==> config.mk <==
export PLATFORM = asap7
export DESIGN_NAME = fetch_queue
export DESIGN_NICKNAME = d
export VERILOG_FILES = /design/src/rtl/mips_pkg.sv /design/src/rtl/fq_storage.sv /design/src/rtl/fetch_queue.sv
export SDC_FILE = /design/constraint.sdc
export NUM_CORES = 1
export LEC_CHECK = 0
export ABC_AREA = 1
export ABC_CLOCK_PERIOD_IN_PS = 670
export BUFFER_PORTS_ARGS = -buffer_cell BUFx2_ASAP7_75t_R
export CAP_MARGIN = 20
export CORE_ASPECT_RATIO = 1.5
export CORE_MARGIN = 0.5
export CORE_UTILIZATION = 59
export CORNER = WC
export DETAILED_ROUTE_END_ITERATION = 6
export PLACE_DENSITY_LB_ADDON = 0.1
export SKIP_CTS_REPAIR_TIMING = 1
export SLEW_MARGIN = 20
export SYNTH_ARGS = -nofsm -noshare
export SYNTH_HDL_FRONTEND = slang
export SYNTH_SLANG_ARGS = --single-unit
export TNS_END_PERCENT = 5
==> constraint.sdc <==
# times in ps, capacitances in fF
create_clock -name clk -period 670 [get_ports clk]
set_clock_uncertainty 5 [all_clocks]
set_input_delay 33.5 -clock clk [delete_from_list [all_inputs] [get_ports clk]]
set_output_delay 33.5 -clock clk [all_outputs]
set_load 2 [all_outputs]
==> src/rtl/mips_pkg.sv <==
// Shared MIPS pipeline definitions: reset PC, the NOP encoding and the
// {pc, instr} entry carried between fetch and decode.
package mips_pkg;

  localparam logic [31:0] PC_RESET_DEFAULT = 32'h0040_0000;
  localparam logic [31:0] INSTR_NOP        = 32'h0000_0000;

  typedef struct packed {
    logic [31:0] pc;
    logic [31:0] instr;
  } fq_entry_t;

endpackage

==> src/rtl/fq_storage.sv <==
// Prefetch queue entry array: one synchronous write port and one combinational read port.
// The array has no reset because the empty queue masks its contents on the head outputs.
module fq_storage #(
  parameter int unsigned DEPTH = 4,
  parameter int unsigned WIDTH = 64,
  parameter int unsigned PW    = $clog2(DEPTH)
) (
  input  logic             clk,
  input  logic             we,
  input  logic [PW-1:0]    waddr,
  input  logic [WIDTH-1:0] wdata,
  input  logic [PW-1:0]    raddr,
  output logic [WIDTH-1:0] rdata
);

  logic [WIDTH-1:0] mem [DEPTH];

  always_ff @(posedge clk) begin
    if (we) mem[waddr] <= wdata;
  end

  assign rdata = mem[raddr];

endmodule

==> src/rtl/fetch_queue.sv <==
// Instruction prefetch queue between IF and ID: owns the fetch PC, buffers
// fetched {pc, instr} pairs, and supports flush/redirect, halt and statistics.
module fetch_queue
  import mips_pkg::*;
#(
  parameter int unsigned        DATA_W   = 32,
  parameter int unsigned        ADDR_W   = 32,
  parameter int unsigned        DEPTH    = 4,
  parameter logic [ADDR_W-1:0]  PC_RESET = PC_RESET_DEFAULT
) (
  input  logic                     clk,
  input  logic                     rst_n,
  output logic [ADDR_W-1:0]        imem_addr_o,
  input  logic [DATA_W-1:0]        imem_data_i,
  input  logic                     halt_i,
  input  logic                     flush_i,
  input  logic [ADDR_W-1:0]        flush_pc_i,
  output logic                     id_valid_o,
  input  logic                     id_ready_i,
  output logic [DATA_W-1:0]        id_instr_o,
  output logic [ADDR_W-1:0]        id_pc_o,
  output logic [ADDR_W-1:0]        id_pcplus4_o,
  output logic [$clog2(DEPTH):0]   count_o,
  output logic [31:0]              fetched_cnt_o,
  output logic [31:0]              discarded_cnt_o
);

  localparam int unsigned PW = $clog2(DEPTH);
  localparam int unsigned CW = PW + 1;
  localparam int unsigned EW = ADDR_W + DATA_W;

  logic [ADDR_W-1:0] pc;
  logic [PW-1:0]     wr_ptr, rd_ptr;
  logic [CW-1:0]     count;
  logic [31:0]       fetched_cnt, discarded_cnt;
  logic              push, pop;
  logic [EW-1:0]     rd_entry;
  logic [ADDR_W-1:0] head_pc;
  logic [DATA_W-1:0] head_instr;

  fq_storage #(
    .DEPTH (DEPTH),
    .WIDTH (EW),
    .PW    (PW)
  ) u_storage (
    .clk   (clk),
    .we    (push),
    .waddr (wr_ptr),
    .wdata ({pc, imem_data_i}),
    .raddr (rd_ptr),
    .rdata (rd_entry)
  );

  assign head_pc    = rd_entry[EW-1:DATA_W];
  assign head_instr = rd_entry[DATA_W-1:0];

  assign id_valid_o = (count != '0);
  assign pop        = id_valid_o && id_ready_i;
  // A full queue still accepts a push when the head leaves in the same cycle.
  assign push       = !flush_i && !halt_i && ((count < CW'(DEPTH)) || pop);

  always_ff @(posedge clk or negedge rst_n) begin
    if (!rst_n) begin
      pc            <= PC_RESET;
      wr_ptr        <= '0;
      rd_ptr        <= '0;
      count         <= '0;
      fetched_cnt   <= '0;
      discarded_cnt <= '0;
    end else if (flush_i) begin
      // A head offered this cycle is counted as discarded, not as accepted.
      count         <= '0;
      rd_ptr        <= wr_ptr;
      pc            <= {flush_pc_i[ADDR_W-1:2], 2'b00};
      discarded_cnt <= discarded_cnt + 32'(count);
    end else begin
      if (push) begin
        wr_ptr      <= wr_ptr + PW'(1);
        pc          <= pc + ADDR_W'(4);
        fetched_cnt <= fetched_cnt + 32'd1;
      end
      if (pop) rd_ptr <= rd_ptr + PW'(1);
      count <= count + CW'(push) - CW'(pop);
    end
  end

  assign imem_addr_o     = pc;
  assign count_o         = count;
  assign fetched_cnt_o   = fetched_cnt;
  assign discarded_cnt_o = discarded_cnt;

  assign id_instr_o   = id_valid_o ? head_instr : DATA_W'(INSTR_NOP);
  assign id_pc_o      = id_valid_o ? head_pc : '0;
  assign id_pcplus4_o = id_valid_o ? head_pc + ADDR_W'(4) : '0;

endmodule

==> results of run 1 <==
[power by group]
part | switching [mW] | total (mW) | internal, mW | leakage (nW)
Sequential | 0.147 | 0.953 | 0.805 | 1020
Combinational | 0.906 | 1.69 | 0.785 | 2470
Clock | 0.168 | 0.335 | 0.167 | 154
[cells by family (layout without fill, tap and decap cells)]
kind of cell / after synthesis / count (layout)
buf+inv: 273 / 758
flops: 349 / 349
fa+ha+maj: 2 / 2
compound gates: 640 / 640
xor+xnor: 62 / 62
other cells: 2 / 107
simple gates: 808 / 808
[critical path, stage by stage (launching register included)]
cell         delay (ps)
DFFASRHQNx1         141
BUFx16f              59
BUFx12f              28
BUFx6f               22
OAI21x1              20
OAI22x1              44
NOR2x1               40
NAND2x1              43
INVx2                26
AND2x4               34
NAND2x2              27
OAI21x1              26
NOR2x2               24
BUFx2                34
[stage by stage]
| stage | worst slack (ps) | std cells | hold WS (ps) | cell area [sq um] |
|---|---|---|---|---|
| final | -69.83 | 2922 | 3.077 | 333.5 |
| after global placement | 12.14 | 2615 | 61.56 | 301.7 |
| after floorplan | 142.4 | 2241 | -14.34 | 283.2 |
| after detailed placement | 5.272 | 2615 | 61.91 | 301.7 |
| after global routing | -91.22 | 2922 | -0.5137 | 333.5 |
| after CTS | -135.3 | 2648 | -76.46 | 309.3 |
[synth_stat cells (2+ instances only)]
| cell | n |
|---|---|
| AND4x1 | 6 |
| OR3x1 | 7 |
| NAND2x1 | 233 |
| NAND2x2 | 14 |
| DFFHQNx1 | 248 |
| BUFx2 | 110 |
| AND3x1 | 55 |
| INVx2 | 5 |
| AND2x2 | 38 |
| NOR3x1 | 11 |
| INVx1 | 139 |
| AO22x1 | 15 |
| BUFx12f | 4 |
| OAI21x1 | 91 |
| AND5x1 | 2 |
| AOI22x1 | 8 |
| DFFASRHQNx1 | 101 |
| OR4x1 | 6 |
| OA21x2 | 137 |
| BUFx3 | 4 |
| NAND3x1 | 19 |
| AO21x1 | 294 |
| AOI21x1 | 59 |
| BUFx6f | 8 |
| AO221x1 | 5 |
| FAx1 | 2 |
| NOR2x2 | 12 |
| OAI22x1 | 28 |
| XOR2x2 | 62 |
| NOR2x1 | 403 |
[cell type report]
cell class              count  area [sq um]  share of cell area, %
repair inverters            2        0.2770                0.08307
well taps                 196         5.715                  1.714
clock buffers              24         6.561                  1.967
clock inverters             9         1.021                 0.3060
repair buffers            577         46.47                  13.93
multi-input cells        1512         151.5                  45.42
inverters                 146         6.678                  2.002
flip-flops and latches    349         110.6                  33.17
tie cells                 107         4.680                  1.403
[path summary, 6_finish.rpt]
path | depth (start not counted) | slack, ps | endpoint | from
setup / recovery | 13 | -70 | id_pcplus4_o[25] | rd_ptr[1]$_DFFE_PN0P_
min in group asynchronous | 5 | 16 | discarded_cnt_o[4]$_DFFE_PN0P_ | rst_n
hold reg to reg | 1 | 80 | fetched_cnt_o[13]$_DFFE_PN0P_ | fetched_cnt_o[13]$_DFFE_PN0P_
hold / removal | 6 | 3 | imem_addr_o[24]$_DFFE_PN0P_ | flush_pc_i[24]
max in group asynchronous | 5 | 557 | imem_addr_o[22]$_DFFE_PN1P_ | rst_n
setup reg to reg | 7 | 52 | u_storage.mem[2][10]$_DFFE_PP_ | count_o[2]$_DFF_PN0_
[routing by layer]
layer	part of all wire (%)	routed length, um
M2	35	2175
M3	52	3204
M4	11	673
M5	1.6	97
M6	0	0
M7	0	0
[state kept, by name, indices dropped and copies added, names as in the netlist]
name,cells
fetched_cnt_o,32
imem_addr_o,30
count_o,3
u_storage.mem,248
discarded_cnt_o,32
wr_ptr,2
rd_ptr,2
==> flow_metrics.py, run 1 <==
metrics = {
    "synth": {
        "synth.area.top_cells": "DFFHQNx1, DFFASRHQNx1, NOR2x1, AO21x1, NAND2x1",
        "synthFlopType": "DFFHQNx1",
        "synth_area_leader_cell": "DFFHQNx1",
        "synth-adder-area-share_pct": 0.1466,
        "synthXorXnorAreaFrac_pct": 3.570,
        "async_reset_ff_share_pct": 28.94,
        "synth_area_sq_um": 278.6,
        "synth_cells": 2136,
        "syn_avg_cell_area_sq_um": 0.1304,
        "ys_seq_elements": 349,
        "ys_seq_area_share_pct": 39.70,
        "synth_comb_area_leader": "simple AND/OR/NAND/NOR gates",
        "synth_warnings": 1,
        "netlist.area_leader.share_pct": 25.96,
        "ys_types": 40,
        "synth-simple-area-share_pct": 26.81,
        "synth_compound_area_share_pct": 23.54,
    },
    "placed_design": {
        "io_buffers": 256,
        "post-dp-hpwl_um": 4225,
        "gp_congestion": 0.5652,
    },
    "final_layout": {
        "final_nets": 2785,
        "nFillCells": 2475,
        "finalCoreUtilization_pct": 71.38,
        "drive_gt1_share_pct": 33.20,
        "mostFrequentLayoutCell": "BUFx2",
        "areaGrowthSynthToFinish_pct": 19.72,
        "final_cell_mix": "BUFx2, NOR2x1, AO21x1, DFFHQNx1, NAND2x1",
        "antennaDiodeCount": 0,
    },
    "clock_network": {
        "h-tree-depth": 1,
        "clk_pin_slew_ps": 26,
        "cts_buffer_depth": 3,
        "cts_made_buffers": 19,
        "clockRootBuffer": "BUFx8",
        "cts_tree": "built",
        "clock_sink_count": 349,
        "clkLatencyLatePin_ps": 127,
    },
    "sta": {
        "setup_viol": 25,
        "finalWorstSetupSlack_ps": -69.83,
        "tightest_slew_ps": 262.2,
        "rsz0062_at_grt": "yes",
        "fin_crit_ps": 739.8,
        "fmax_mhz": 1352,
        "hold_viol": 0,
        "fin_crit_sh_pct": 110.4,
        "slew_headroom_pct": 18.05,
        "drv_slew": 0,
        "setup_tns_ps": -1405,
    },
    "detailed_routing": {
        "wire_per_inst_um": 2.105,
        "route.detailed.drc": 0,
        "vias": 20470,
        "drt_iter0_markers": 303,
        "vias_per_cell": 7.007,
        "drt-total-wl_um": 6151,
        "drtPass1Iterations": 4,
        "ant_nets": 0,
    },
    "die": {
        "dieArea_sq_um": 517.5,
        "die-width_um": 18.74,
        "pin_count": 265,
        "core_area_sq_um": 467.2,
        "start_util_pct": 59.62,
        "rows": 98,
        "die_y_um": 27.61,
    },
    "grt": {
        "m4_usage_pct": 3.493,
        "grt_pass1_wl_um": 9034,
        "grtUsagem2_pct": 31.05,
        "grt_overflow": 0,
        "grt_max_degree": 77,
        "grt_use_total_pct": 13.36,
        "grt.busiest_layer": "M2",
        "grt_pass1_vias": 17960,
        "use_m3_pct": 28.45,
    },
    "worst_setup_path": {
        "cp-start-kind": "register",
        "crit_arrival_ps": 701,
        "worstSetupEndpointType": "output port",
        "worstPathRequired_ps": 632,
        "critPathKind": "reg2out",
        "worstPathMaxFanout": 5,
    },
    "pwr": {
        "power_density_mw_per_mm2": 8942,
        "ir_drop_uv": 3458,
        "leakagePower_nw": 3637,
        "finalPower_mw": 2.982,
    },
    "hold_path": {
        "hp-class": "in2reg",
    },
    "status": {
        "status": "finished with violations",
        "violations": "negative setup slack",
    },
    "flow_run": {
        "drv_cap": 0,
    },
}
Power figures use the tool's default switching activity.
==> inputs of run 2 (changes only) <==
Settings changed: CORE_UTILIZATION 59 to 55.
==> run 2 against run 1 <==
The run still ends with negative setup slack unresolved. Final area increased by 0.54%. Largest cell class unchanged. Non-clock buffer count grew 4. Critical endpoint is now id_pcplus4_o[20]. Clock-buffer cell count up 3. Routed wire length rose by 0.91%. Via count up 0.35%. Highest routed layer unchanged. Sequential share of layout area fell by 0.18 points.
==> flow_metrics.py, run 2 (synthesis results as in run 1) <==
metrics = {
    "clock_network": {
        "clkLatencyLatePin_ps": 132,
        "clk_pin_slew_ps": 25,
        "cts_made_buffers": 20,
        "cts_tree": "built",
        "cts_buffer_depth": 3,
        "h-tree-depth": 1,
        "clock_sink_count": 349,
        "clockRootBuffer": "BUFx8",
    },
    "grt": {
        "grt_pass1_vias": 17800,
        "m4_usage_pct": 3.382,
        "grt_use_total_pct": 12.54,
        "use_m3_pct": 26.60,
        "grt_overflow": 0,
        "grtUsagem2_pct": 29.53,
        "grt_pass1_wl_um": 9051,
        "grt.busiest_layer": "M2",
        "grt_max_degree": 53,
    },
    "detailed_routing": {
        "wl_m2_um": 2276,
        "vias": 20550,
        "m3_length_um": 3217,
        "vias_per_cell": 6.998,
        "drtPass1Iterations": 4,
        "drt-total-wl_um": 6207,
        "ant_nets": 0,
        "route.detailed.drc": 0,
        "drt_iter0_markers": 282,
        "wire_per_inst_um": 2.114,
        "routed-wl-m4_um": 628,
    },
    "worst_setup_path": {
        "path_cells": "BUFx10, BUFx12f, OAI21x1, OAI22x1, NOR2x1, NAND2x1, NOR2x2, INVx1, NOR2x1, AOI21x1, NOR2x1, BUFx2",
        "cpMostUsedCell": "NOR2x1",
        "crit_arrival_ps": 687,
        "cp_top_family": "buffers and inverters",
        "worst-path-buf-inv": 4,
        "worst-path-stages": 12,
        "worstPathMaxFanout": 26,
        "critPathKind": "reg2out",
        "critical_path.max_stage_delay_ps": 103,
        "cpMaxStageDelayCell": "DFFASRHQNx1",
        "reg2reg_depth": 7,
        "worstPathRequired_ps": 632,
        "cp-start-kind": "register",
        "worstSetupEndpointType": "output port",
    },
    "sta": {
        "setup_viol": 24,
        "hold_viol": 0,
        "slew_headroom_pct": 28.69,
        "fin_crit_ps": 725.1,
        "finalWorstSetupSlack_ps": -55.13,
        "drv_slew": 0,
        "fmax_mhz": 1379,
        "rsz0062_at_grt": "yes",
        "tightest_slew_ps": 228.2,
        "fin_crit_sh_pct": 108.2,
    },
    "hold_path": {
        "hp-class": "in2reg",
        "hold_depth": 5,
    },
    "final_layout": {
        "top_register": "u_storage.mem",
        "drive_gt1_share_pct": 33.50,
        "mostFrequentLayoutCell": "BUFx2",
        "instances_no_fill": 2936,
        "largest_reg_flops": 248,
        "antennaDiodeCount": 0,
        "final_nets": 2792,
        "final_cell_mix": "BUFx2, NOR2x1, AO21x1, DFFHQNx1, NAND2x1",
        "areaGrowthSynthToFinish_pct": 20.37,
    },
    "pwr": {
        "ir_drop_uv": 4180,
        "power_density_mw_per_mm2": 9023,
        "leakagePower_nw": 3675,
    },
    "die": {
        "dieArea_sq_um": 553.4,
        "pin_count": 265,
        "start_util_pct": 55.80,
        "die-width_um": 19.38,
        "rows": 101,
        "core_area_sq_um": 499.2,
        "die_y_um": 28.56,
    },
    "status": {
        "status": "finished with violations",
        "violations": "negative setup slack",
    },
    "placed_design": {
        "gp_congestion": 0.5700,
        "post-dp-hpwl_um": 4297,
        "preCtsSetupSlack_ps": 19.07,
        "dp.cells": 2627,
        "io_buffers": 256,
    },
    "flow_run": {
        "drv_cap": 0,
    },
}
==> run 2: cell count changes in the layout (fill, tap and decap cells not counted), moves of 2 or more <==
cell / delta
BUFx2: +6
BUFx3: +3
BUFx5: -2
BUFx6f: -5
BUFx8: +2
INVx13: +2
INVx2: +2
INVx3: -2
NAND2x1: +3
NAND2x2: -3
NOR2x1: -5
NOR2x2: +5
==> run 2: cell type report <==
cell class              instances  area [sq um]
fillers                      2643         163.9
multi-input cells            1512         151.6
flip-flops and latches        349         110.6
repair buffers                581         46.06
clock buffers                  27         7.829
inverters                     146         6.765
well taps                     202         5.890
tie cells                     107         4.680
clock inverters                 8         1.064
repair inverters                4        0.8019
==> run 2: worst reg2reg max path: cells and delay by family, from the launching register on <==
| kind | cells | stage delay, ps |
|---|---|---|
| buffers and inverters | 3 | 191 |
| flip-flops | 1 | 123 |
| AO/OA/AOI/OAI | 2 | 96 |
| AND/OR/NAND/NOR | 2 | 190 |
==> run 2: where the power goes <==
part           internal (mW)  switching (mW)
clock                  0.201           0.176
sequential             0.805           0.146
combinational          0.781           0.912
total                   1.79            1.23
==> run 2: metrics by stage <==
stage	util [%]	total power, mW	area [sq um]	hold WS, ps	TNS (ps)
2_1_floorplan	-	2.217	283.2	-14.34	0
3_3_place_gp	60.60	2.473	302.5	61.42	0
3_5_place_dp	60.60	2.487	302.5	61.37	0
4_1_cts	62.38	2.857	311.4	-84.67	-2655
5_1_grt	67.17	3.130	335.3	-0.5762	-1444
6_report	67.17	3.026	335.3	3.050	-935.1
==> run 2: metal layers <==
metal | vias to the layer above | part of all wire (%)
M4 | 93 | 10
M5 | 0 | 1.4
M6 | 0 | 0
M1 | 8029 | -
M7 | - | 0
M3 | 1102 | 52
M2 | 11320 | 37
==> run 2: worst paths after layout <==
kind                                                    to  slack [ps]                           from
max                                       id_pcplus4_o[20]         -55          rd_ptr[0]$_DFFE_PN0P_
max reg2reg                 u_storage.mem[2][15]$_DFFE_PP_          54           count_o[2]$_DFF_PN0_
min reg2reg                  fetched_cnt_o[13]$_DFFE_PN0P_          82  fetched_cnt_o[13]$_DFFE_PN0P_
min in group asynchronous  discarded_cnt_o[30]$_DFFE_PN0P_          11                          rst_n
max in group asynchronous      imem_addr_o[22]$_DFFE_PN1P_         520                          rst_n
min                                   count_o[1]$_DFF_PN0_           3                        flush_i
